==> src/rtl/seg_scan_decoder_if.sv <==
// Scan-bus observation interface: the multiplexed 7-segment bus plus the decoded frame results.
// The master drives the display scan; the slave is the decoder that watches it.
interface seg_scan_decoder_if;
    logic [7:0]  seg;
    logic [2:0]  which;
    logic [31:0] value;
    logic        value_valid;
    logic        value_changed;
    logic [7:0]  digit_mask;
    logic        bad_pattern;
    logic        stale;

    modport master (
        output seg, which,
        input  value, value_valid, value_changed, digit_mask, bad_pattern, stale
    );

    modport slave (
        input  seg, which,
        output value, value_valid, value_changed, digit_mask, bad_pattern, stale
    );
endinterface

==> src/rtl/seg_scan_decoder.sv <==
// Watches the multiplexed 8-digit 7-segment scan and rebuilds the 32-bit hex value shown,
// filtering inter-digit glitches, flagging undecodable patterns and detecting stalled scans.
module seg_scan_decoder #(
    parameter int STABLE_CYC     = 4,
    parameter int TIMEOUT_CYC    = 4096,
    parameter bit SEG_ACTIVE_LOW = 1'b1
) (
    input logic               clk,
    input logic               rst,
    seg_scan_decoder_if.slave bus
);
    localparam int RW = $clog2(STABLE_CYC + 1);
    localparam int TW = $clog2(TIMEOUT_CYC + 1);

    logic [9:0]      smp;
    logic [9:0]      smp_d;
    logic [RW-1:0]   run;
    logic            accepted;
    logic [TW-1:0]   tmo_cnt;
    logic [7:0][3:0] digits;
    logic            have_frame;
    logic [31:0]     value;
    logic            value_valid;
    logic            value_changed;
    logic            bad_pattern;
    logic            stale;
    logic [7:0]      digit_mask;
    logic [7:0]      mask_nxt;
    logic [6:0]      lit;
    logic [2:0]      wsel;
    logic [3:0]      nib;
    logic            nib_ok;
    logic            accept;
    logic            complete;
    logic            timeout;
    logic            unused_dp;

    assign smp_d     = {bus.seg[6:0], bus.which};
    assign unused_dp = bus.seg[7];
    assign lit       = SEG_ACTIVE_LOW ? ~smp[9:3] : smp[9:3];
    assign wsel      = smp[2:0];

    // run counts consecutive identical samples held in smp; one accept per dwell
    assign accept   = (run == RW'(STABLE_CYC)) && !accepted;
    assign complete = (digit_mask == 8'hFF);
    assign timeout  = !accept && (tmo_cnt == TW'(TIMEOUT_CYC - 1));

    always_comb begin
        nib    = 4'h0;
        nib_ok = 1'b1;
        case (lit)
            7'h3F: nib = 4'h0;
            7'h06: nib = 4'h1;
            7'h5B: nib = 4'h2;
            7'h4F: nib = 4'h3;
            7'h66: nib = 4'h4;
            7'h6D: nib = 4'h5;
            7'h7D: nib = 4'h6;
            7'h07: nib = 4'h7;
            7'h7F: nib = 4'h8;
            7'h6F: nib = 4'h9;
            7'h77: nib = 4'hA;
            7'h7C: nib = 4'hB;
            7'h39: nib = 4'hC;
            7'h5E: nib = 4'hD;
            7'h79: nib = 4'hE;
            7'h71: nib = 4'hF;
            default: nib_ok = 1'b0;
        endcase
    end

    // A completed frame clears the mask first, so a coincident accept starts the next frame
    always_comb begin
        mask_nxt = (complete || timeout) ? 8'h00 : digit_mask;
        if (accept) mask_nxt[wsel] = nib_ok;
    end

    always_ff @(posedge clk) begin
        if (rst) begin
            smp           <= '0;
            run           <= '0;
            accepted      <= 1'b0;
            tmo_cnt       <= '0;
            digits        <= '0;
            have_frame    <= 1'b0;
            value         <= '0;
            value_valid   <= 1'b0;
            value_changed <= 1'b0;
            bad_pattern   <= 1'b0;
            stale         <= 1'b0;
            digit_mask    <= '0;
        end else begin
            smp <= smp_d;
            if (smp_d != smp) begin
                run      <= RW'(1);
                accepted <= 1'b0;
            end else begin
                if (run != RW'(STABLE_CYC)) run <= run + RW'(1);
                if (accept) accepted <= 1'b1;
            end

            if (accept || timeout) tmo_cnt <= '0;
            else                   tmo_cnt <= tmo_cnt + TW'(1);

            if (accept && nib_ok) digits[wsel] <= nib;
            digit_mask    <= mask_nxt;
            bad_pattern   <= accept && !nib_ok;
            value_valid   <= complete;
            value_changed <= complete && (!have_frame || (digits != value));

            if (complete) begin
                value      <= digits;
                have_frame <= 1'b1;
                stale      <= 1'b0;
            end else if (timeout) begin
                stale <= 1'b1;
            end
        end
    end

    assign bus.value         = value;
    assign bus.value_valid   = value_valid;
    assign bus.value_changed = value_changed;
    assign bus.digit_mask    = digit_mask;
    assign bus.bad_pattern   = bad_pattern;
    assign bus.stale         = stale;
endmodule

==> src/flat_wrapper.sv <==
// flat-port wrapper written by rule: the top's interface ports become plain ports
module seg_scan_decoder_flat 
#(
    parameter int STABLE_CYC     = 4,
    parameter int TIMEOUT_CYC    = 4096,
    parameter bit SEG_ACTIVE_LOW = 1'b1
)
  (clk, rst, bus_seg, bus_which, bus_value, bus_value_valid, bus_value_changed, bus_digit_mask, bus_bad_pattern, bus_stale);
  seg_scan_decoder_if bus_i ();
  input logic clk;
  input logic rst;
  input wire logic [$bits(bus_i.seg)-1:0] bus_seg;
  input wire logic [$bits(bus_i.which)-1:0] bus_which;
  output wire logic [$bits(bus_i.value)-1:0] bus_value;
  output wire logic [$bits(bus_i.value_valid)-1:0] bus_value_valid;
  output wire logic [$bits(bus_i.value_changed)-1:0] bus_value_changed;
  output wire logic [$bits(bus_i.digit_mask)-1:0] bus_digit_mask;
  output wire logic [$bits(bus_i.bad_pattern)-1:0] bus_bad_pattern;
  output wire logic [$bits(bus_i.stale)-1:0] bus_stale;
  assign bus_i.seg = bus_seg;
  assign bus_i.which = bus_which;
  assign bus_value = bus_i.value;
  assign bus_value_valid = bus_i.value_valid;
  assign bus_value_changed = bus_i.value_changed;
  assign bus_digit_mask = bus_i.digit_mask;
  assign bus_bad_pattern = bus_i.bad_pattern;
  assign bus_stale = bus_i.stale;
  seg_scan_decoder #(.STABLE_CYC(STABLE_CYC), .TIMEOUT_CYC(TIMEOUT_CYC), .SEG_ACTIVE_LOW(SEG_ACTIVE_LOW)) u_core (.clk(clk), .rst(rst), .bus(bus_i));
endmodule
==> config.mk <==
export PLATFORM = asap7
export DESIGN_NAME = seg_scan_decoder_flat
export DESIGN_NICKNAME = d
export VERILOG_FILES = /design/src/rtl/seg_scan_decoder_if.sv /design/src/rtl/seg_scan_decoder.sv /design/src/flat_wrapper.sv
export SDC_FILE = /design/constraint.sdc
export NUM_CORES = 1
export LEC_CHECK = 0
export BUFFER_PORTS_ARGS = -buffer_cell BUFx4_ASAP7_75t_R
export CAP_MARGIN = 25
export CORE_MARGIN = 1
export CORE_UTILIZATION = 40
export CORNER = TC
export CTS_CLUSTER_DIAMETER = 40
export CTS_CLUSTER_SIZE = 28
export DETAILED_ROUTE_END_ITERATION = 8
export HOLD_SLACK_MARGIN = 6.0
export PLACE_DENSITY = 0.58
export SYNTH_ARGS = -nofsm -noshare
export SYNTH_HDL_FRONTEND = slang
export SYNTH_SLANG_ARGS = --single-unit
==> constraint.sdc <==
# times in ps, capacitances in fF
create_clock -name clk -period 310 [get_ports clk]
set_clock_uncertainty 10 [all_clocks]
set_input_delay 46.5 -clock clk [delete_from_list [all_inputs] [get_ports clk]]
set_output_delay 46.5 -clock clk [all_outputs]
set_load 1 [all_outputs]
* After elaboration in Yosys (flattened, before gate mapping)
Index checks and enable logic that the tools add are counted. W data, S select, Z words.
Operators by class: $add $sub $neg 2, bitwise gates (word level) 1, reduce and logical (&&, ||, !) cells 18, equal/unequal tests 22, mux-type cells 12, order comparisons 2
Operators by type and width (count):
- $eq A7 B7 Y1 const B | 12
- $pmux W4 S15 | 1
- $bwmux W32 | 1
- $ne A32 B32 Y1 | 1
- $mux W8 | 2
- $reduce_or A16 Y1 | 1
- $eq A7 B3 Y1 const B | 2
- $eq A7 B6 Y1 const B | 2
- $add A13 B1 Y13 const B | 1
- $eq A13 B12 Y1 const B | 1
- $demux W4 S3 | 1
- $ne A10 B10 Y1 | 1
- $bwmux W8 | 1
- $eq A8 B8 Y1 const B | 1
- $not A7 Y7 | 1
- $logic_and A1 B1 Y1 | 6
- $reduce_or A2 Y1 | 3
- $logic_not A1 Y1 | 4
- $lt A3 B4 Y1 const B | 1
- $mux W1 | 4
- $mux W4 | 1
- $add A3 B1 Y3 const B | 1
- $demux W1 S3 | 1
- $eq A3 B3 Y1 const B | 1
- other kinds (4) | 6
Word-level totals: input port bits 13, logic and storage cells 77, output and inout bits 44, bits in registers 104

* Logic depth before layout (Yosys ltp)
Gate-level depths: netlist (run 1).
depth after elaboration 8, mapped depth 8, depth with buffers taken out 6

* Worst setup path before layout (run 1)
Ideal clock, no wire load.
path type flip-flop to flip-flop, start point register u_core.smp[6], end point register u_core.digits[27] in the netlist's numbering, arrival 307.7 ps, cell stages (with the launch flop) 9, setup slack -14.2 ps, data required time 293.5 ps, setup time 6.5 ps, buffers on the path 2, period minus slack after synthesis 324.2 ps, cell sequence DFFHQNx1 BUFx12f NAND2x2 OR5x1 NAND2x2 NOR3x2 BUFx12f AO21x2 AO32x2
On the way: word-level cells in the longest chain between the ends 5, elaborated cells on any way between the ends 22, those cells by class eq/ne: 16; mux: 3; bitwise: 1; reduce/logical: 2
Ends and longest elaborated chain:
- start: declaration | RTL line seg_scan_decoder.sv:15 | logic [9:0] smp;
- start signal: assignment | RTL line seg_scan_decoder.sv:93 | smp <= smp_d;
- $not A7 Y7 (*) | RTL line seg_scan_decoder.sv:40 | assign lit = SEG_ACTIVE_LOW ? ~smp[9:3] : smp[9:3];
- $eq A7 B6 Y1, or another cell as far along | RTL line seg_scan_decoder.sv:51 | case (lit)
- $reduce_or A16 Y1 (no source line)
- $mux W1 | RTL line seg_scan_decoder.sv:51
- $logic_and A1 B1 Y1 | RTL line seg_scan_decoder.sv:105 | if (accept && nib_ok) digits[wsel] <= nib;
- end signal: indexed assignment | RTL line seg_scan_decoder.sv:105
- end: declaration | RTL line seg_scan_decoder.sv:20 | logic [7:0][3:0] digits;
Mark *: on every way between the ends. The rest lies on a longest branch, timed or not. A chain may end at the register's enable or synchronous reset.

* Worst setup path in the final report (run 1)
start point register u_core.smp[9], end point register u_core.bad_pattern, in the netlist u_core.bus.bad_pattern
On the way: word-level cells in the longest chain between the ends 6, elaborated cells on any way between the ends 21, those cells by class eq/ne: 16; mux: 1; bitwise: 1; reduce/logical: 3
Ends and longest elaborated chain:
- $not A7 Y7 (*) | RTL line seg_scan_decoder.sv:40
- $eq A7 B6 Y1, or another cell as far along | RTL line seg_scan_decoder.sv:51
- $reduce_or A16 Y1 (no source line) (*)
- $mux W1 (*) | RTL line seg_scan_decoder.sv:51
- $logic_not A1 Y1 (*) | RTL line seg_scan_decoder.sv:107 | bad_pattern <= accept && !nib_ok;
- $logic_and A1 B1 Y1 (*) | RTL line seg_scan_decoder.sv:107
- end signal: assignment | RTL line seg_scan_decoder.sv:107
- end: declaration | RTL line seg_scan_decoder.sv:25 | logic bad_pattern;
Marks and branches as above.

==> results of run 1 <==
-- cell type report --
cell class              instances  area, um2  share of cell area
flip-flops and latches        104       30.3               0.330
repair buffers                138       13.4               0.145
well taps                     102       2.97              0.0324
inverters                      76       3.37              0.0366
clock buffers                  11       1.24              0.0135
clock inverters                 4      0.335             0.00365
multi-input cells             357       40.3               0.438
-- kinds of logic after synthesis --
group / Yosys count / synth area share
buffers and inverters: 107 / 0.0868
DFF: 104 / 0.395
AOI/OAI and AO/OA: 139 / 0.219
xor gates and xnor gates: 40 / 0.0838
and+or+nand+nor: 175 / 0.215
-- worst register-to-register path: stages, from the launching register on --
cell                  delay (ps)
DFFHQNx1_ASAP7_75t_R          62
BUFx6f_ASAP7_75t_R            26
BUFx3_ASAP7_75t_R             22
INVx1_ASAP7_75t_R              8
AND4x2_ASAP7_75t_R            17
OR3x2_ASAP7_75t_R             51
OR3x2_ASAP7_75t_R             57
OR4x1_ASAP7_75t_R             43
INVx1_ASAP7_75t_R             11
-- power by group through the flow --
stage / Sequential (mW) / Combinational (mW) / Clock [mW]
floorplan: 0.417 / 0.0536 / 0
global placement: 0.416 / 0.0685 / 0
detailed placement: 0.417 / 0.0694 / 0
CTS: 0.399 / 0.0787 / 0.216
global route: 0.399 / 0.0841 / 0.228
finish: 0.399 / 0.0811 / 0.213
-- synthesized netlist by cell type, types with 5 or more instances --
| cell type | number |
|---|---|
| BUFx6f_ASAP7_75t_R | 6 |
| OR2x2_ASAP7_75t_R | 14 |
| DFFHQNx1_ASAP7_75t_R | 104 |
| AOI21x1_ASAP7_75t_R | 22 |
| BUFx2_ASAP7_75t_R | 18 |
| OR3x1_ASAP7_75t_R | 32 |
| OR5x1_ASAP7_75t_R | 5 |
| NOR2x1_ASAP7_75t_R | 22 |
| OR4x1_ASAP7_75t_R | 17 |
| XOR2x2_ASAP7_75t_R | 28 |
| AO21x1_ASAP7_75t_R | 19 |
| AND4x1_ASAP7_75t_R | 5 |
| NAND2x1_ASAP7_75t_R | 29 |
| AOI221x1_ASAP7_75t_R | 8 |
| AND3x1_ASAP7_75t_R | 15 |
| AO32x1_ASAP7_75t_R | 6 |
| INVx1_ASAP7_75t_R | 73 |
| XNOR2x2_ASAP7_75t_R | 11 |
| OA211x2_ASAP7_75t_R | 51 |
| AO21x2_ASAP7_75t_R | 12 |
| AND2x2_ASAP7_75t_R | 20 |
-- cells in the final DEF, fill, tap and decap left out, types with 2 or more instances in the layout --
| master | count |
|---|---|
| OR4x2_ASAP7_75t_R | 2 |
| NOR3x2_ASAP7_75t_R | 2 |
| XNOR2x2_ASAP7_75t_R | 11 |
| INVx3_ASAP7_75t_R | 3 |
| OA21x2_ASAP7_75t_R | 4 |
| DFFHQNx1_ASAP7_75t_R | 103 |
| AND5x1_ASAP7_75t_R | 3 |
| OR3x1_ASAP7_75t_R | 33 |
| AO32x1_ASAP7_75t_R | 6 |
| NAND2x2_ASAP7_75t_R | 4 |
| OR5x1_ASAP7_75t_R | 5 |
| OR3x2_ASAP7_75t_R | 3 |
| XOR2x2_ASAP7_75t_R | 28 |
| INVx1_ASAP7_75t_R | 73 |
| INVx2_ASAP7_75t_R | 3 |
| AO32x2_ASAP7_75t_R | 2 |
| OR2x2_ASAP7_75t_R | 14 |
| NOR2x1_ASAP7_75t_R | 22 |
| AND3x1_ASAP7_75t_R | 15 |
| OA211x2_ASAP7_75t_R | 51 |
| BUFx6f_ASAP7_75t_R | 13 |
| BUFx2_ASAP7_75t_R | 18 |
| OA31x2_ASAP7_75t_R | 2 |
| AND2x2_ASAP7_75t_R | 20 |
| AO21x2_ASAP7_75t_R | 14 |
| OR4x1_ASAP7_75t_R | 17 |
| AND4x2_ASAP7_75t_R | 3 |
| AO221x1_ASAP7_75t_R | 4 |
| AND4x1_ASAP7_75t_R | 5 |
| AO21x1_ASAP7_75t_R | 17 |
| AOI221x1_ASAP7_75t_R | 8 |
| BUFx3_ASAP7_75t_R | 52 |
| AOI21x1_ASAP7_75t_R | 22 |
| OAI21x1_ASAP7_75t_R | 3 |
| NAND2x1_ASAP7_75t_R | 28 |
| BUFx4_ASAP7_75t_R | 64 |
-- sequential cells by signal (all words and copies together), names as in the netlist --
signal,flops
u_core.accepted,1
u_core.bus.bad_pattern,1
u_core.bus.digit_mask,8
u_core.bus.stale,1
u_core.bus.value,32
u_core.bus.value_changed,1
u_core.bus.value_valid,1
u_core.digits,32
u_core.have_frame,1
u_core.run,3
u_core.smp,10
u_core.tmo_cnt,13
-- what timing repair did --
action	CTS	global route
hold endpoints to repair	10	8
hold buffers	10	8
setup buffers	16	0
gates cloned	3	0
gates resized for setup	6	2
setup endpoints to repair	41	41
pin swaps	25	23
-- worst paths after layout --
kind | startpoint | to | slack, ps | depth (start not counted)
hold / removal | bus_which[1] | u_core.smp[1] | 11 | 3
setup reg to reg | u_core.smp[9] | u_core.bus.bad_pattern | -7 | 8
setup / recovery | u_core.smp[9] | u_core.bus.bad_pattern | -7 | 8
hold reg to reg | u_core.have_frame | u_core.have_frame | 45 | 1
-- metal layers --
layer / track usage / vias up
M7: 0 / -
M6: 0 / 0
M5: 0.0162 / 0
M4: 0.0232 / 31
M3: 0.162 / 263
M2: 0.182 / 3050
M1: - / 2208
-- metrics by stage --
step / setup TNS, ps / total power [mW] / util / std cells
6_report: -63.6 / 0.693 / 0.483 / 792
5_1_grt: -288 / 0.710 / 0.483 / 792
4_1_cts: -16.6 / 0.694 / 0.479 / 784
3_5_place_dp: -262 / 0.486 / 0.456 / 741
3_3_place_gp: -169 / 0.485 / 0.456 / 741
2_1_floorplan: -39.4 / 0.471 / - / 565
==> flow_summary.html, run 1 <==
<table>
<tr><th>Metric</th><th>Value</th></tr>
<tr><th colspan="2">Setup path</th></tr>
<tr><td>Critical Path Fanout Max</td><td>8</td></tr>
<tr><td>Critical path class</td><td>reg -&gt; reg</td></tr>
<tr><td>Endpoint class of the critical path</td><td>register</td></tr>
<tr><td>Buffers and inverters on the worst path</td><td>4</td></tr>
<tr><td>Required time at the endpoint of the critical path</td><td>356 ps</td></tr>
<tr><td>Nature of the critical path startpoint</td><td>register</td></tr>
<tr><td>Data arrival time at the worst-slack endpoint</td><td>363 ps</td></tr>
<tr><td>Sequence of cells on the critical path</td><td>BUFx6f -&gt; BUFx3 -&gt; INVx1 -&gt; AND4x2 -&gt; OR3x2 -&gt; OR3x2 -&gt; OR4x1 -&gt; INVx1</td></tr>
<tr><td>Largest delay share family, worst path</td><td>simple AND/OR/NAND/NOR gates</td></tr>
<tr><td>Longest individual stage delay on the worst path</td><td>62 ps</td></tr>
<tr><td>CP max stage cell</td><td>DFFHQNx1_ASAP7_75t_R</td></tr>
<tr><th colspan="2">GRT</th></tr>
<tr><td>Aggregate global-route resource usage</td><td>0.0789</td></tr>
<tr><td>Remaining Overflow, GRT</td><td>0</td></tr>
<tr><td>Wire length of the first global-routing pass</td><td>2.54 mm</td></tr>
<tr><td>Via count of the first global-routing pass</td><td>5,128</td></tr>
<tr><td>Largest net degree at the start of global routing</td><td>37</td></tr>
<tr><th colspan="2">STA</th></tr>
<tr><td>Final Critical Period</td><td>317 ps</td></tr>
<tr><td>Worst slew margin</td><td>0.556</td></tr>
<tr><td>Minimum setup slack in the final design</td><td>-6.82 ps</td></tr>
<tr><td>Post-route fraction of the period consumed by the critical path</td><td>1.02</td></tr>
<tr><td>Slew @ Worst Pin</td><td>142 ps</td></tr>
<tr><td>Fmax</td><td>3.16 GHz</td></tr>
<tr><td>RSZ-0062 raised after global routing</td><td>true</td></tr>
<tr><td>Count of endpoints failing setup in the final report</td><td>26</td></tr>
<tr><td>Final number of max-transition violations</td><td>0</td></tr>
<tr><td>Min Hold Slack</td><td>10.5 ps</td></tr>
<tr><td>Hold Violations, Final</td><td>0</td></tr>
<tr><th colspan="2">Power and ir drop</th></tr>
<tr><td>Power density cells</td><td>7530 nW/um2</td></tr>
<tr><td>Switch share</td><td>0.256</td></tr>
<tr><td>Cell Int Power</td><td>0.515 mW</td></tr>
<tr><td>Peak ir drop on the vdd network</td><td>2.43 mV</td></tr>
<tr><td>Sequential power share</td><td>0.576</td></tr>
<tr><td>Share of total power in the clock network</td><td>0.307</td></tr>
<tr><td>Part of the total power dissipated in combinational logic</td><td>0.117</td></tr>
<tr><td>Leakage dissipation</td><td>97.7 nW</td></tr>
<tr><td>Switch Pwr</td><td>0.177 mW</td></tr>
<tr><th colspan="2">Cells and area</th></tr>
<tr><td>Post-route cell area</td><td>91.9 um2</td></tr>
<tr><td>Fill count</td><td>980</td></tr>
<tr><td>Area Overhead vs Synth</td><td>19.8%</td></tr>
<tr><td>Final-stage net count</td><td>699</td></tr>
<tr><td>Number of inserted diodes</td><td>0</td></tr>
<tr><td>Share of final-layout standard cells stronger than drive strength 1</td><td>0.465</td></tr>
<tr><th colspan="2">Synth</th></tr>
<tr><td>Async set or reset register ratio after synthesis</td><td>0</td></tr>
<tr><td>Count of state elements after synthesis</td><td>104</td></tr>
<tr><td>Net Count, Synth</td><td>578</td></tr>
<tr><td>Most area-hungry cell type in the Yosys netlist</td><td>DFFHQNx1_ASAP7_75t_R</td></tr>
<tr><td>Register area share after synthesis</td><td>0.395</td></tr>
<tr><td>Average cell area after synthesis</td><td>0.136 um2</td></tr>
<tr><td>Leading post-synthesis cells by cell area</td><td>DFFHQNx1_ASAP7_75t_R (40%), OA211x2_ASAP7_75t_R (7.8%), XOR2x2_ASAP7_75t_R (5.9%)</td></tr>
<tr><td>Synth unique cells</td><td>47</td></tr>
<tr><td>Dominant synthesized flop cell</td><td>DFFHQNx1_ASAP7_75t_R</td></tr>
<tr><td>Gate Count Post-Synth</td><td>565</td></tr>
<tr><td>Portion of synthesized cell area occupied by the leading cell type</td><td>0.395</td></tr>
<tr><td>Cell area after technology mapping</td><td>76.7 um2</td></tr>
<tr><td>Synth Warn #</td><td>1</td></tr>
<tr><th colspan="2">Clocking</th></tr>
<tr><td>Master cell of the clock root buffer</td><td>BUFx4_ASAP7_75t_R</td></tr>
<tr><td>Number of CTS-inserted buffers</td><td>9</td></tr>
<tr><td>Worst-case clock buffer depth</td><td>2</td></tr>
<tr><td>Skew-Pair Late Insertion Delay</td><td>68 ps</td></tr>
<tr><td>Sinks on the clock net</td><td>104</td></tr>
<tr><td>Htree depth</td><td>3</td></tr>
<tr><td>Register clock-pin slew on the reported worst setup and hold paths</td><td>30 ps</td></tr>
<tr><td>CTS tree</td><td>built</td></tr>
<tr><th colspan="2">Run status</th></tr>
<tr><td>Run status</td><td>complete, but fails checks</td></tr>
<tr><td>Violated checks</td><td>setup timing</td></tr>
<tr><th colspan="2">Worst hold path</th></tr>
<tr><td>Hold Path Class</td><td>in -&gt; reg</td></tr>
<tr><th colspan="2">Route</th></tr>
<tr><td>Drt pass-1 iters</td><td>4</td></tr>
<tr><td>Count of routing violations after the opening detailed-route iteration</td><td>148</td></tr>
<tr><td>Count of antenna-violating nets left after detailed routing</td><td>0</td></tr>
<tr><td>Total via count in the routed design</td><td>5,552</td></tr>
<tr><td>Routed length on M2</td><td>683 um</td></tr>
<tr><td>Highest metal layer used by the detailed router</td><td>M5</td></tr>
<tr><td>Post-DR vias/cell</td><td>7.01</td></tr>
<tr><td>Routed WL per cell</td><td>2.02 um</td></tr>
<tr><td>Routed length on M4</td><td>103 um</td></tr>
<tr><td>Sum of M3 wire segment lengths after detailed routing</td><td>779 um</td></tr>
<tr><td>DRC Markers</td><td>0</td></tr>
<tr><td>Total Routed Length</td><td>1.60 mm</td></tr>
<tr><th colspan="2">Placement</th></tr>
<tr><td>Dpl hpwl</td><td>1.13 mm</td></tr>
<tr><td>Pre-CTS worst setup slack</td><td>-12.8 ps</td></tr>
<tr><td>Total cell area at the placement stage</td><td>86.9 um2</td></tr>
<tr><td>Routability cong.</td><td>0.563</td></tr>
<tr><td>Number of port buffers</td><td>55</td></tr>
<tr><th colspan="2">Floorplan</th></tr>
<tr><td>Floorplan core area</td><td>190 um2</td></tr>
<tr><td>Die X</td><td>15.9 um</td></tr>
<tr><td>Top-Level Pins</td><td>57</td></tr>
<tr><td>Die footprint</td><td>251 um2</td></tr>
<tr><td>Die Height</td><td>15.9 um</td></tr>
<tr><td>Row Count</td><td>51</td></tr>
<tr><td>Initial cell density of the core</td><td>0.403</td></tr>
<tr><th colspan="2">Run</th></tr>
<tr><td>Maximum capacitance violations</td><td>0</td></tr>
</table>
(Power assumes the default switching activity.)
==> run 2: changes to the inputs <==
--- a/config.mk
+++ b/config.mk
@@ -5,6 +5,7 @@
 export SDC_FILE = /design/constraint.sdc
 export NUM_CORES = 1
 export LEC_CHECK = 0
+export ABC_AREA = 1
 export BUFFER_PORTS_ARGS = -buffer_cell BUFx4_ASAP7_75t_R
 export CAP_MARGIN = 25
 export CORE_MARGIN = 1
==> flow_summary.html, run 2 <==
<table>
<tr><th>Metric</th><th>Value</th></tr>
<tr><th colspan="2">GRT</th></tr>
<tr><td>Largest net degree at the start of global routing</td><td>34 (was 37)</td></tr>
<tr><td>Wire length of the first global-routing pass</td><td>2.26 mm (was 2.54 mm)</td></tr>
<tr><td>Remaining Overflow, GRT</td><td>0 (unchanged)</td></tr>
<tr><td>Via count of the first global-routing pass</td><td>4,764 (was 5,128)</td></tr>
<tr><td>Aggregate global-route resource usage</td><td>0.0672 (was 0.0789)</td></tr>
<tr><th colspan="2">Cells and area</th></tr>
<tr><td>Number of inserted diodes</td><td>0 (unchanged)</td></tr>
<tr><td>Final core area utilization</td><td>0.496 (was 0.483)</td></tr>
<tr><td>Largest registers</td><td>u_core.bus.value (32), u_core.digits (32), u_core.tmo_cnt (13) (unchanged)</td></tr>
<tr><td>Commonest non-fill, non-tap cells in the layout</td><td>DFFHQNx1_ASAP7_75t_R (104), INVx1_ASAP7_75t_R (98), NOR2x1_ASAP7_75t_R (68), BUFx4_ASAP7_75t_R (64), NAND2x1_ASAP7_75t_R (57) (was DFFHQNx1_ASAP7_75t_R (103), INVx1_ASAP7_75t_R (73), BUFx4_ASAP7_75t_R (64), BUFx3_ASAP7_75t_R (52), OA211x2_ASAP7_75t_R (51))</td></tr>
<tr><td>Area Overhead vs Synth</td><td>21.5% (was 19.8%)</td></tr>
<tr><td>Final-stage net count</td><td>742 (was 699)</td></tr>
<tr><td>Share of final-layout standard cells stronger than drive strength 1</td><td>0.373 (was 0.465)</td></tr>
<tr><td>Most common cell after layout, fill and taps aside</td><td>DFFHQNx1_ASAP7_75t_R (unchanged)</td></tr>
<tr><td>Fill count</td><td>965 (was 980)</td></tr>
<tr><th colspan="2">Power and ir drop</th></tr>
<tr><td>Total design power</td><td>0.754 mW (was 0.693 mW)</td></tr>
<tr><td>Power density cells</td><td>7890 nW/um2 (was 7530 nW/um2)</td></tr>
<tr><td>Peak ir drop on the vdd network</td><td>2.57 mV (was 2.43 mV)</td></tr>
<tr><td>Leakage dissipation</td><td>99.6 nW (was 97.7 nW)</td></tr>
<tr><th colspan="2">Run status</th></tr>
<tr><td>Violated checks</td><td>setup timing (unchanged)</td></tr>
<tr><td>Run status</td><td>complete, but fails checks (unchanged)</td></tr>
<tr><th colspan="2">Setup path</th></tr>
<tr><td>Endpoint class of the critical path</td><td>register (unchanged)</td></tr>
<tr><td>Critical path class</td><td>reg -&gt; reg (unchanged)</td></tr>
<tr><td>Worst reg2reg path endpoint</td><td>u_core.digits[12] (was u_core.bus.bad_pattern)</td></tr>
<tr><td>Internal reg-to-reg setup slack</td><td>-3 ps (was -7 ps)</td></tr>
<tr><td>Reg-to-reg startpoint</td><td>u_core.smp[6] (was u_core.smp[9])</td></tr>
<tr><td>Worst setup path startpoint</td><td>u_core.smp[6] (was u_core.smp[9])</td></tr>
<tr><td>Data arrival time at the worst-slack endpoint</td><td>357 ps (was 363 ps)</td></tr>
<tr><td>R2R cell count</td><td>10 (was 8)</td></tr>
<tr><td>Nature of the critical path startpoint</td><td>register (unchanged)</td></tr>
<tr><td>Critical Path Fanout Max</td><td>8 (unchanged)</td></tr>
<tr><td>Capture point of the critical path</td><td>u_core.digits[12] (was u_core.bus.bad_pattern)</td></tr>
<tr><td>Required time at the endpoint of the critical path</td><td>354 ps (was 356 ps)</td></tr>
<tr><th colspan="2">Synth</th></tr>
<tr><td>Register area share after synthesis</td><td>0.386 (was 0.395)</td></tr>
<tr><td>Dominant synthesized flop cell</td><td>DFFHQNx1_ASAP7_75t_R (unchanged)</td></tr>
<tr><td>Synth unique cells</td><td>32 (was 47)</td></tr>
<tr><td>Synth Warn #</td><td>1 (unchanged)</td></tr>
<tr><td>Portion of synthesized cell area occupied by the leading cell type</td><td>0.386 (was 0.395)</td></tr>
<tr><td>Cell area after technology mapping</td><td>78.6 um2 (was 76.7 um2)</td></tr>
<tr><td>Average cell area after synthesis</td><td>0.129 um2 (was 0.136 um2)</td></tr>
<tr><td>Most area-hungry cell type in the Yosys netlist</td><td>DFFHQNx1_ASAP7_75t_R (unchanged)</td></tr>
<tr><td>Commonest cells post-synth</td><td>DFFHQNx1_ASAP7_75t_R (104), INVx1_ASAP7_75t_R (99), NOR2x1_ASAP7_75t_R (70), NAND2x1_ASAP7_75t_R (62), AND2x2_ASAP7_75t_R (44) (was DFFHQNx1_ASAP7_75t_R (104), INVx1_ASAP7_75t_R (73), OA211x2_ASAP7_75t_R (51), OR3x1_ASAP7_75t_R (32), NAND2x1_ASAP7_75t_R (29))</td></tr>
<tr><td>Net Count, Synth</td><td>620 (was 578)</td></tr>
<tr><td>Leading post-synthesis cells by cell area</td><td>DFFHQNx1_ASAP7_75t_R (39%), XOR2x2_ASAP7_75t_R (8.4%), NOR2x1_ASAP7_75t_R (7.8%) (was DFFHQNx1_ASAP7_75t_R (40%), OA211x2_ASAP7_75t_R (7.8%), XOR2x2_ASAP7_75t_R (5.9%))</td></tr>
<tr><td>Count of state elements after synthesis</td><td>104 (unchanged)</td></tr>
<tr><td>Most used standard cell by instance count after synthesis</td><td>DFFHQNx1_ASAP7_75t_R (unchanged)</td></tr>
<tr><td>Gate Count Post-Synth</td><td>607 (was 565)</td></tr>
<tr><td>Async set or reset register ratio after synthesis</td><td>0 (unchanged)</td></tr>
<tr><th colspan="2">STA</th></tr>
<tr><td>Final Critical Period</td><td>313 ps (was 317 ps)</td></tr>
<tr><td>RSZ-0062 raised after global routing</td><td>true (unchanged)</td></tr>
<tr><td>Slew @ Worst Pin</td><td>121 ps (was 142 ps)</td></tr>
<tr><td>Fmax</td><td>3.19 GHz (was 3.16 GHz)</td></tr>
<tr><td>Final number of max-transition violations</td><td>0 (unchanged)</td></tr>
<tr><td>Minimum setup slack in the final design</td><td>-3.30 ps (was -6.82 ps)</td></tr>
<tr><td>Post-route fraction of the period consumed by the critical path</td><td>1.01 (was 1.02)</td></tr>
<tr><td>Worst slew margin</td><td>0.620 (was 0.556)</td></tr>
<tr><td>Count of endpoints failing setup in the final report</td><td>16 (was 26)</td></tr>
<tr><td>Hold Violations, Final</td><td>0 (unchanged)</td></tr>
<tr><th colspan="2">Route</th></tr>
<tr><td>Total Routed Length</td><td>1.36 mm (was 1.60 mm)</td></tr>
<tr><td>Count of antenna-violating nets left after detailed routing</td><td>0 (unchanged)</td></tr>
<tr><td>Post-DR vias/cell</td><td>5.91 (was 7.01)</td></tr>
<tr><td>Count of routing violations after the opening detailed-route iteration</td><td>66 (was 148)</td></tr>
<tr><td>Drt pass-1 iters</td><td>4 (unchanged)</td></tr>
<tr><td>Total via count in the routed design</td><td>4,943 (was 5,552)</td></tr>
<tr><td>DRC Markers</td><td>0 (unchanged)</td></tr>
<tr><td>Routed WL per cell</td><td>1.62 um (was 2.02 um)</td></tr>
<tr><th colspan="2">Clocking</th></tr>
<tr><td>Worst-case clock buffer depth</td><td>2 (unchanged)</td></tr>
<tr><td>CTS tree</td><td>built (unchanged)</td></tr>
<tr><td>Master cell of the clock root buffer</td><td>BUFx4_ASAP7_75t_R (unchanged)</td></tr>
<tr><td>Skew-Pair Late Insertion Delay</td><td>67 ps (was 68 ps)</td></tr>
<tr><td>Sinks on the clock net</td><td>104 (unchanged)</td></tr>
<tr><td>Htree depth</td><td>3 (unchanged)</td></tr>
<tr><td>Number of CTS-inserted buffers</td><td>9 (unchanged)</td></tr>
<tr><td>Register clock-pin slew on the reported worst setup and hold paths</td><td>29 ps (was 30 ps)</td></tr>
<tr><th colspan="2">Floorplan</th></tr>
<tr><td>Initial cell density of the core</td><td>0.408 (was 0.403)</td></tr>
<tr><td>Top-Level Pins</td><td>57 (unchanged)</td></tr>
<tr><td>Floorplan core area</td><td>193 um2 (was 190 um2)</td></tr>
<tr><td>Die X</td><td>16.0 um (was 15.9 um)</td></tr>
<tr><td>Die footprint</td><td>257 um2 (was 251 um2)</td></tr>
<tr><td>Die Height</td><td>16.0 um (was 15.9 um)</td></tr>
<tr><td>Row Count</td><td>51 (unchanged)</td></tr>
<tr><th colspan="2">Placement</th></tr>
<tr><td>Pre-CTS worst setup slack</td><td>-15.0 ps (was -12.8 ps)</td></tr>
<tr><td>Routability cong.</td><td>0.527 (was 0.563)</td></tr>
<tr><td>Number of port buffers</td><td>55 (unchanged)</td></tr>
<tr><td>Dpl hpwl</td><td>1.01 mm (was 1.13 mm)</td></tr>
<tr><th colspan="2">Run</th></tr>
<tr><td>Maximum capacitance violations</td><td>0 (unchanged)</td></tr>
<tr><th colspan="2">Worst hold path</th></tr>
<tr><td>Hold Path Class</td><td>in -&gt; reg (unchanged)</td></tr>
</table>
## run 2: cells by family (layout without fill, tap and decap cells)
family | count (synthesis) | after routing | synth area share
and+or+nand+nor | 231 | 233 | 0.282
buffers and inverters | 128 | 253 | 0.0911
DFF | 104 | 104 | 0.386
AOI/OAI and AO/OA | 99 | 99 | 0.150
xor gates and xnor gates | 45 | 45 | 0.0918
## run 2: worst max-delay path, stage by stage (launching register included)
cell	delay [ps]
DFFHQNx1_ASAP7_75t_R	69
BUFx3_ASAP7_75t_R	30
NAND2x2_ASAP7_75t_R	13
NOR2x1_ASAP7_75t_R	18
NAND2x1_ASAP7_75t_R	12
NAND2x1_ASAP7_75t_R	19
NOR2x2_ASAP7_75t_R	22
NAND2x2_ASAP7_75t_R	27
OAI21x1_ASAP7_75t_R	33
AND2x2_ASAP7_75t_R	34
NOR2x1_ASAP7_75t_R	11
## run 2: routing by layer
metal  vias up  GRT usage  wire length, um
M7           -          0                0
M6           0          0                0
M5           0     0.0196               37
M4          41     0.0191               69
M3         148      0.135              666
M2        2624      0.152              583
M1        2130          -                -
## run 2: final cells by class
type | count | area (um2) | share of cell area
multi-input combinational | 377 | 42.3 | 0.443
timing repair buffer | 131 | 12.8 | 0.134
inverter | 106 | 4.80 | 0.0502
clock buffer | 15 | 2.20 | 0.0231
tap | 102 | 2.97 | 0.0312
sequential | 104 | 30.3 | 0.318
clock inverter | 1 | 0.102 | 0.00107
## run 2: worst min-delay path by stage
stage | from | endpoint | slack (ps) | cells past startpoint
2_1_floorplan | u_core.tmo_cnt[12] | u_core.tmo_cnt[12] | 42 | 1
3_3_place_gp | u_core.tmo_cnt[12] | u_core.tmo_cnt[12] | 43 | 1
3_5_place_dp | u_core.tmo_cnt[12] | u_core.tmo_cnt[12] | 44 | 1
4_1_cts | bus_seg[1] | u_core.smp[4] | 8 | 3
5_1_grt | bus_seg[6] | u_core.smp[9] | 6 | 3
6_report | bus_seg[1] | u_core.smp[4] | 11 | 3
## run 2: power breakdown
part / internal, mW / switching, mW
registers: 0.396 / 0.00283
clock network: 0.139 / 0.133
logic: 0.0371 / 0.0454
## run 2: metrics by stage
stage / cells / cell area (um2) / hold WS, ps / TNS [ps]
2_1_floorplan: 607 / 78.6 / 41.8 / -0.776
3_3_place_gp: 795 / 90.0 / 43.2 / -206
3_5_place_dp: 795 / 90.0 / 43.7 / -302
4_1_cts: 826 / 93.6 / 8.38 / -68.8
5_1_grt: 836 / 95.5 / 6.08 / -395
6_report: 836 / 95.5 / 11.2 / -30.4
## run 2: what timing repair did
action,CTS,global route
pin swaps,14,20
hold buffers,10,1
gates cloned,2,0
setup buffers,3,9
endpoints found under the setup margin,33,40
endpoints found under the hold margin,10,1
resized for setup,4,15
==> run 3: changes to the inputs <==
--- a/config.mk
+++ b/config.mk
@@ -11,11 +11,11 @@
 export CORE_MARGIN = 1
 export CORE_UTILIZATION = 40
 export CORNER = TC
+export CTS_BUF_LIST = BUFx8_ASAP7_75t_R
 export CTS_CLUSTER_DIAMETER = 40
 export CTS_CLUSTER_SIZE = 28
 export DETAILED_ROUTE_END_ITERATION = 8
 export HOLD_SLACK_MARGIN = 6.0
-export PLACE_DENSITY = 0.58
 export SYNTH_ARGS = -nofsm -noshare
 export SYNTH_HDL_FRONTEND = slang
 export SYNTH_SLANG_ARGS = --single-unit
==> constraint.sdc (replaced) <==
# times in ps, capacitances in fF
create_clock -name clk -period 340 [get_ports clk]
set_clock_uncertainty 10 [all_clocks]
set_input_delay 51 -clock clk [delete_from_list [all_inputs] [get_ports clk]]
set_output_delay 51 -clock clk [all_outputs]
set_load 1 [all_outputs]
==> flow_summary.html, run 3 (synthesis results as in run 2) <==
<table>
<tr><th>Metric</th><th>Value</th></tr>
<tr><th colspan="2">Run status</th></tr>
<tr><td>Run status</td><td>finished clean (was complete, but fails checks)</td></tr>
<tr><th colspan="2">STA</th></tr>
<tr><td>Final number of max-transition violations</td><td>0 (unchanged)</td></tr>
<tr><td>Fmax</td><td>3.03 GHz (was 3.19 GHz)</td></tr>
<tr><td>Count of endpoints failing setup in the final report</td><td>0 (was 16)</td></tr>
<tr><td>Final Critical Period</td><td>330 ps (was 313 ps)</td></tr>
<tr><td>Post-route fraction of the period consumed by the critical path</td><td>0.971 (was 1.01)</td></tr>
<tr><td>Slew @ Worst Pin</td><td>121 ps (about the same)</td></tr>
<tr><td>Hold Violations, Final</td><td>0 (unchanged)</td></tr>
<tr><td>Minimum setup slack in the final design</td><td>9.76 ps (was -3.30 ps)</td></tr>
<tr><td>Worst slew margin</td><td>0.623 (was 0.620)</td></tr>
<tr><td>RSZ-0062 raised after global routing</td><td>true (unchanged)</td></tr>
<tr><td>Min Hold Slack</td><td>9.09 ps (was 11.2 ps)</td></tr>
<tr><th colspan="2">Setup path</th></tr>
<tr><td>Endpoint class of the critical path</td><td>register (unchanged)</td></tr>
<tr><td>Nature of the critical path startpoint</td><td>register (unchanged)</td></tr>
<tr><td>Critical Path Fanout Max</td><td>9 (was 8)</td></tr>
<tr><td>Critical path class</td><td>reg -&gt; reg (unchanged)</td></tr>
<tr><td>Required time at the endpoint of the critical path</td><td>373 ps (was 354 ps)</td></tr>
<tr><td>Data arrival time at the worst-slack endpoint</td><td>363 ps (was 357 ps)</td></tr>
<tr><th colspan="2">Clocking</th></tr>
<tr><td>Sinks on the clock net</td><td>104 (unchanged)</td></tr>
<tr><td>CTS tree</td><td>built (unchanged)</td></tr>
<tr><td>Htree depth</td><td>3 (unchanged)</td></tr>
<tr><td>Skew-Pair Late Insertion Delay</td><td>56 ps (was 67 ps)</td></tr>
<tr><td>Register clock-pin slew on the reported worst setup and hold paths</td><td>21 ps (was 29 ps)</td></tr>
<tr><td>Worst-case clock buffer depth</td><td>2 (unchanged)</td></tr>
<tr><td>Number of CTS-inserted buffers</td><td>9 (unchanged)</td></tr>
<tr><td>Master cell of the clock root buffer</td><td>BUFx8_ASAP7_75t_R (was BUFx4_ASAP7_75t_R)</td></tr>
<tr><th colspan="2">Cells and area</th></tr>
<tr><td>Most common cell after layout, fill and taps aside</td><td>DFFHQNx1_ASAP7_75t_R (unchanged)</td></tr>
<tr><td>Commonest non-fill, non-tap cells in the layout</td><td>DFFHQNx1_ASAP7_75t_R (102), INVx1_ASAP7_75t_R (98), NOR2x1_ASAP7_75t_R (70), NAND2x1_ASAP7_75t_R (62), BUFx4_ASAP7_75t_R (55) (was DFFHQNx1_ASAP7_75t_R (104), INVx1_ASAP7_75t_R (98), NOR2x1_ASAP7_75t_R (68), BUFx4_ASAP7_75t_R (64), NAND2x1_ASAP7_75t_R (57))</td></tr>
<tr><td>Number of inserted diodes</td><td>0 (unchanged)</td></tr>
<tr><td>Area Overhead vs Synth</td><td>14.0% (was 21.5%)</td></tr>
<tr><td>Final core area utilization</td><td>0.465 (was 0.496)</td></tr>
<tr><td>Final-stage net count</td><td>687 (was 742)</td></tr>
<tr><td>Share of final-layout standard cells stronger than drive strength 1</td><td>0.315 (was 0.373)</td></tr>
<tr><td>Largest registers</td><td>u_core.bus.value (32), u_core.digits (32), u_core.tmo_cnt (13) (unchanged)</td></tr>
<tr><th colspan="2">Route</th></tr>
<tr><td>Total via count in the routed design</td><td>4,638 (was 4,943)</td></tr>
<tr><td>Post-DR vias/cell</td><td>5.94 (was 5.91)</td></tr>
<tr><td>Count of antenna-violating nets left after detailed routing</td><td>0 (unchanged)</td></tr>
<tr><td>Routed WL per cell</td><td>1.67 um (was 1.62 um)</td></tr>
<tr><td>Count of routing violations after the opening detailed-route iteration</td><td>68 (was 66)</td></tr>
<tr><td>DRC Markers</td><td>0 (unchanged)</td></tr>
<tr><td>Total Routed Length</td><td>1.31 mm (was 1.36 mm)</td></tr>
<tr><td>Drt pass-1 iters</td><td>2 (was 4)</td></tr>
<tr><th colspan="2">Run</th></tr>
<tr><td>Maximum capacitance violations</td><td>0 (unchanged)</td></tr>
<tr><th colspan="2">Placement</th></tr>
<tr><td>Number of port buffers</td><td>55 (unchanged)</td></tr>
<tr><td>Pre-CTS worst setup slack</td><td>0.993 ps (was -15.0 ps)</td></tr>
<tr><td>Dpl hpwl</td><td>985 um (was 1.01 mm)</td></tr>
<tr><td>Routability cong.</td><td>0.533 (was 0.527)</td></tr>
<tr><th colspan="2">Power and ir drop</th></tr>
<tr><td>Leakage dissipation</td><td>88.1 nW (was 99.6 nW)</td></tr>
<tr><td>Total design power</td><td>0.667 mW (was 0.754 mW)</td></tr>
<tr><td>Peak ir drop on the vdd network</td><td>1.91 mV (was 2.57 mV)</td></tr>
<tr><td>Power density cells</td><td>7440 nW/um2 (was 7890 nW/um2)</td></tr>
<tr><th colspan="2">Floorplan</th></tr>
<tr><td>Floorplan core area</td><td>193 um2 (unchanged)</td></tr>
<tr><td>Die footprint</td><td>257 um2 (unchanged)</td></tr>
<tr><td>Row Count</td><td>51 (unchanged)</td></tr>
<tr><td>Initial cell density of the core</td><td>0.408 (unchanged)</td></tr>
<tr><td>Die X</td><td>16.0 um (unchanged)</td></tr>
<tr><td>Top-Level Pins</td><td>57 (unchanged)</td></tr>
<tr><td>Die Height</td><td>16.0 um (unchanged)</td></tr>
<tr><th colspan="2">GRT</th></tr>
<tr><td>Remaining Overflow, GRT</td><td>0 (unchanged)</td></tr>
<tr><td>Wire length of the first global-routing pass</td><td>2.18 mm (was 2.26 mm)</td></tr>
<tr><td>Largest net degree at the start of global routing</td><td>36 (was 34)</td></tr>
<tr><td>Aggregate global-route resource usage</td><td>0.0651 (was 0.0672)</td></tr>
<tr><td>Via count of the first global-routing pass</td><td>4,661 (was 4,764)</td></tr>
<tr><th colspan="2">Worst hold path</th></tr>
<tr><td>Hold Path Class</td><td>in -&gt; reg (unchanged)</td></tr>
</table>
==> run 3: routing by layer <==
metal | vias to the layer above | wire (um) | GRT usage
M5 | 0 | 43 | 0.0235
M1 | 2018 | - | -
M3 | 130 | 643 | 0.130
M7 | - | 0 | 0
M4 | 35 | 67 | 0.0169
M2 | 2455 | 551 | 0.146
M6 | 0 | 0 | 0
==> run 3: worst max-delay path: stages, from the launching register on <==
cell and delay, ps:
DFFHQNx2_ASAP7_75t_R 79, INVx2_ASAP7_75t_R 22, NAND2x1_ASAP7_75t_R 16, NOR2x1_ASAP7_75t_R 14, NAND2x1_ASAP7_75t_R 13, NAND2x1_ASAP7_75t_R 23
NOR2x2_ASAP7_75t_R 18, NAND2x2_ASAP7_75t_R 31, OAI21x1_ASAP7_75t_R 39, AND2x2_ASAP7_75t_R 35, NOR2x1_ASAP7_75t_R 11
==> run 3: area by class of cell <==
cell class	instances	area, um2
fillers	1001	103
multi-input cells	375	41.1
flip-flops and latches	104	30.4
repair buffers	78	7.90
inverters	106	4.78
well taps	102	2.97
clock buffers	10	1.75
clock inverters	6	0.714
==> run 3: worst paths after layout <==
check             cells after the start            endpoint                from  slack (ps)
hold reg to reg                       1  u_core.tmo_cnt[12]  u_core.tmo_cnt[12]          46
hold / removal                        2       u_core.smp[6]          bus_seg[3]           9
setup / recovery                     10   u_core.digits[12]       u_core.smp[6]          10
setup reg to reg                     10   u_core.digits[12]       u_core.smp[6]          10
==> run 3: timing repair <==
| item | in CTS | in global routing |
|---|---|---|
| hold buffers | 1 | 0 |
| endpoints found under the setup margin | 0 | 31 |
| setup buffers | 0 | 5 |
| gates resized for setup | 0 | 2 |
| hold endpoints to repair | 1 | 0 |
==> run 3: through the flow <==
stage / area [um2] / instances / setup TNS, ps
after global placement: 86.6 / 759 / 0
after global routing: 89.6 / 781 / -1.22
after detailed placement: 86.6 / 759 / 0
after CTS: 89.1 / 776 / 0
final: 89.6 / 781 / 0
after floorplan: 78.6 / 607 / 0
==> run 3: where the power goes <==
group / internal (mW) / total, mW / switching (mW)
registers: 0.363 / 0.366 / 0.00341
clock network: 0.109 / 0.240 / 0.131
logic: 0.0243 / 0.0611 / 0.0367
total: 0.496 / 0.667 / 0.171
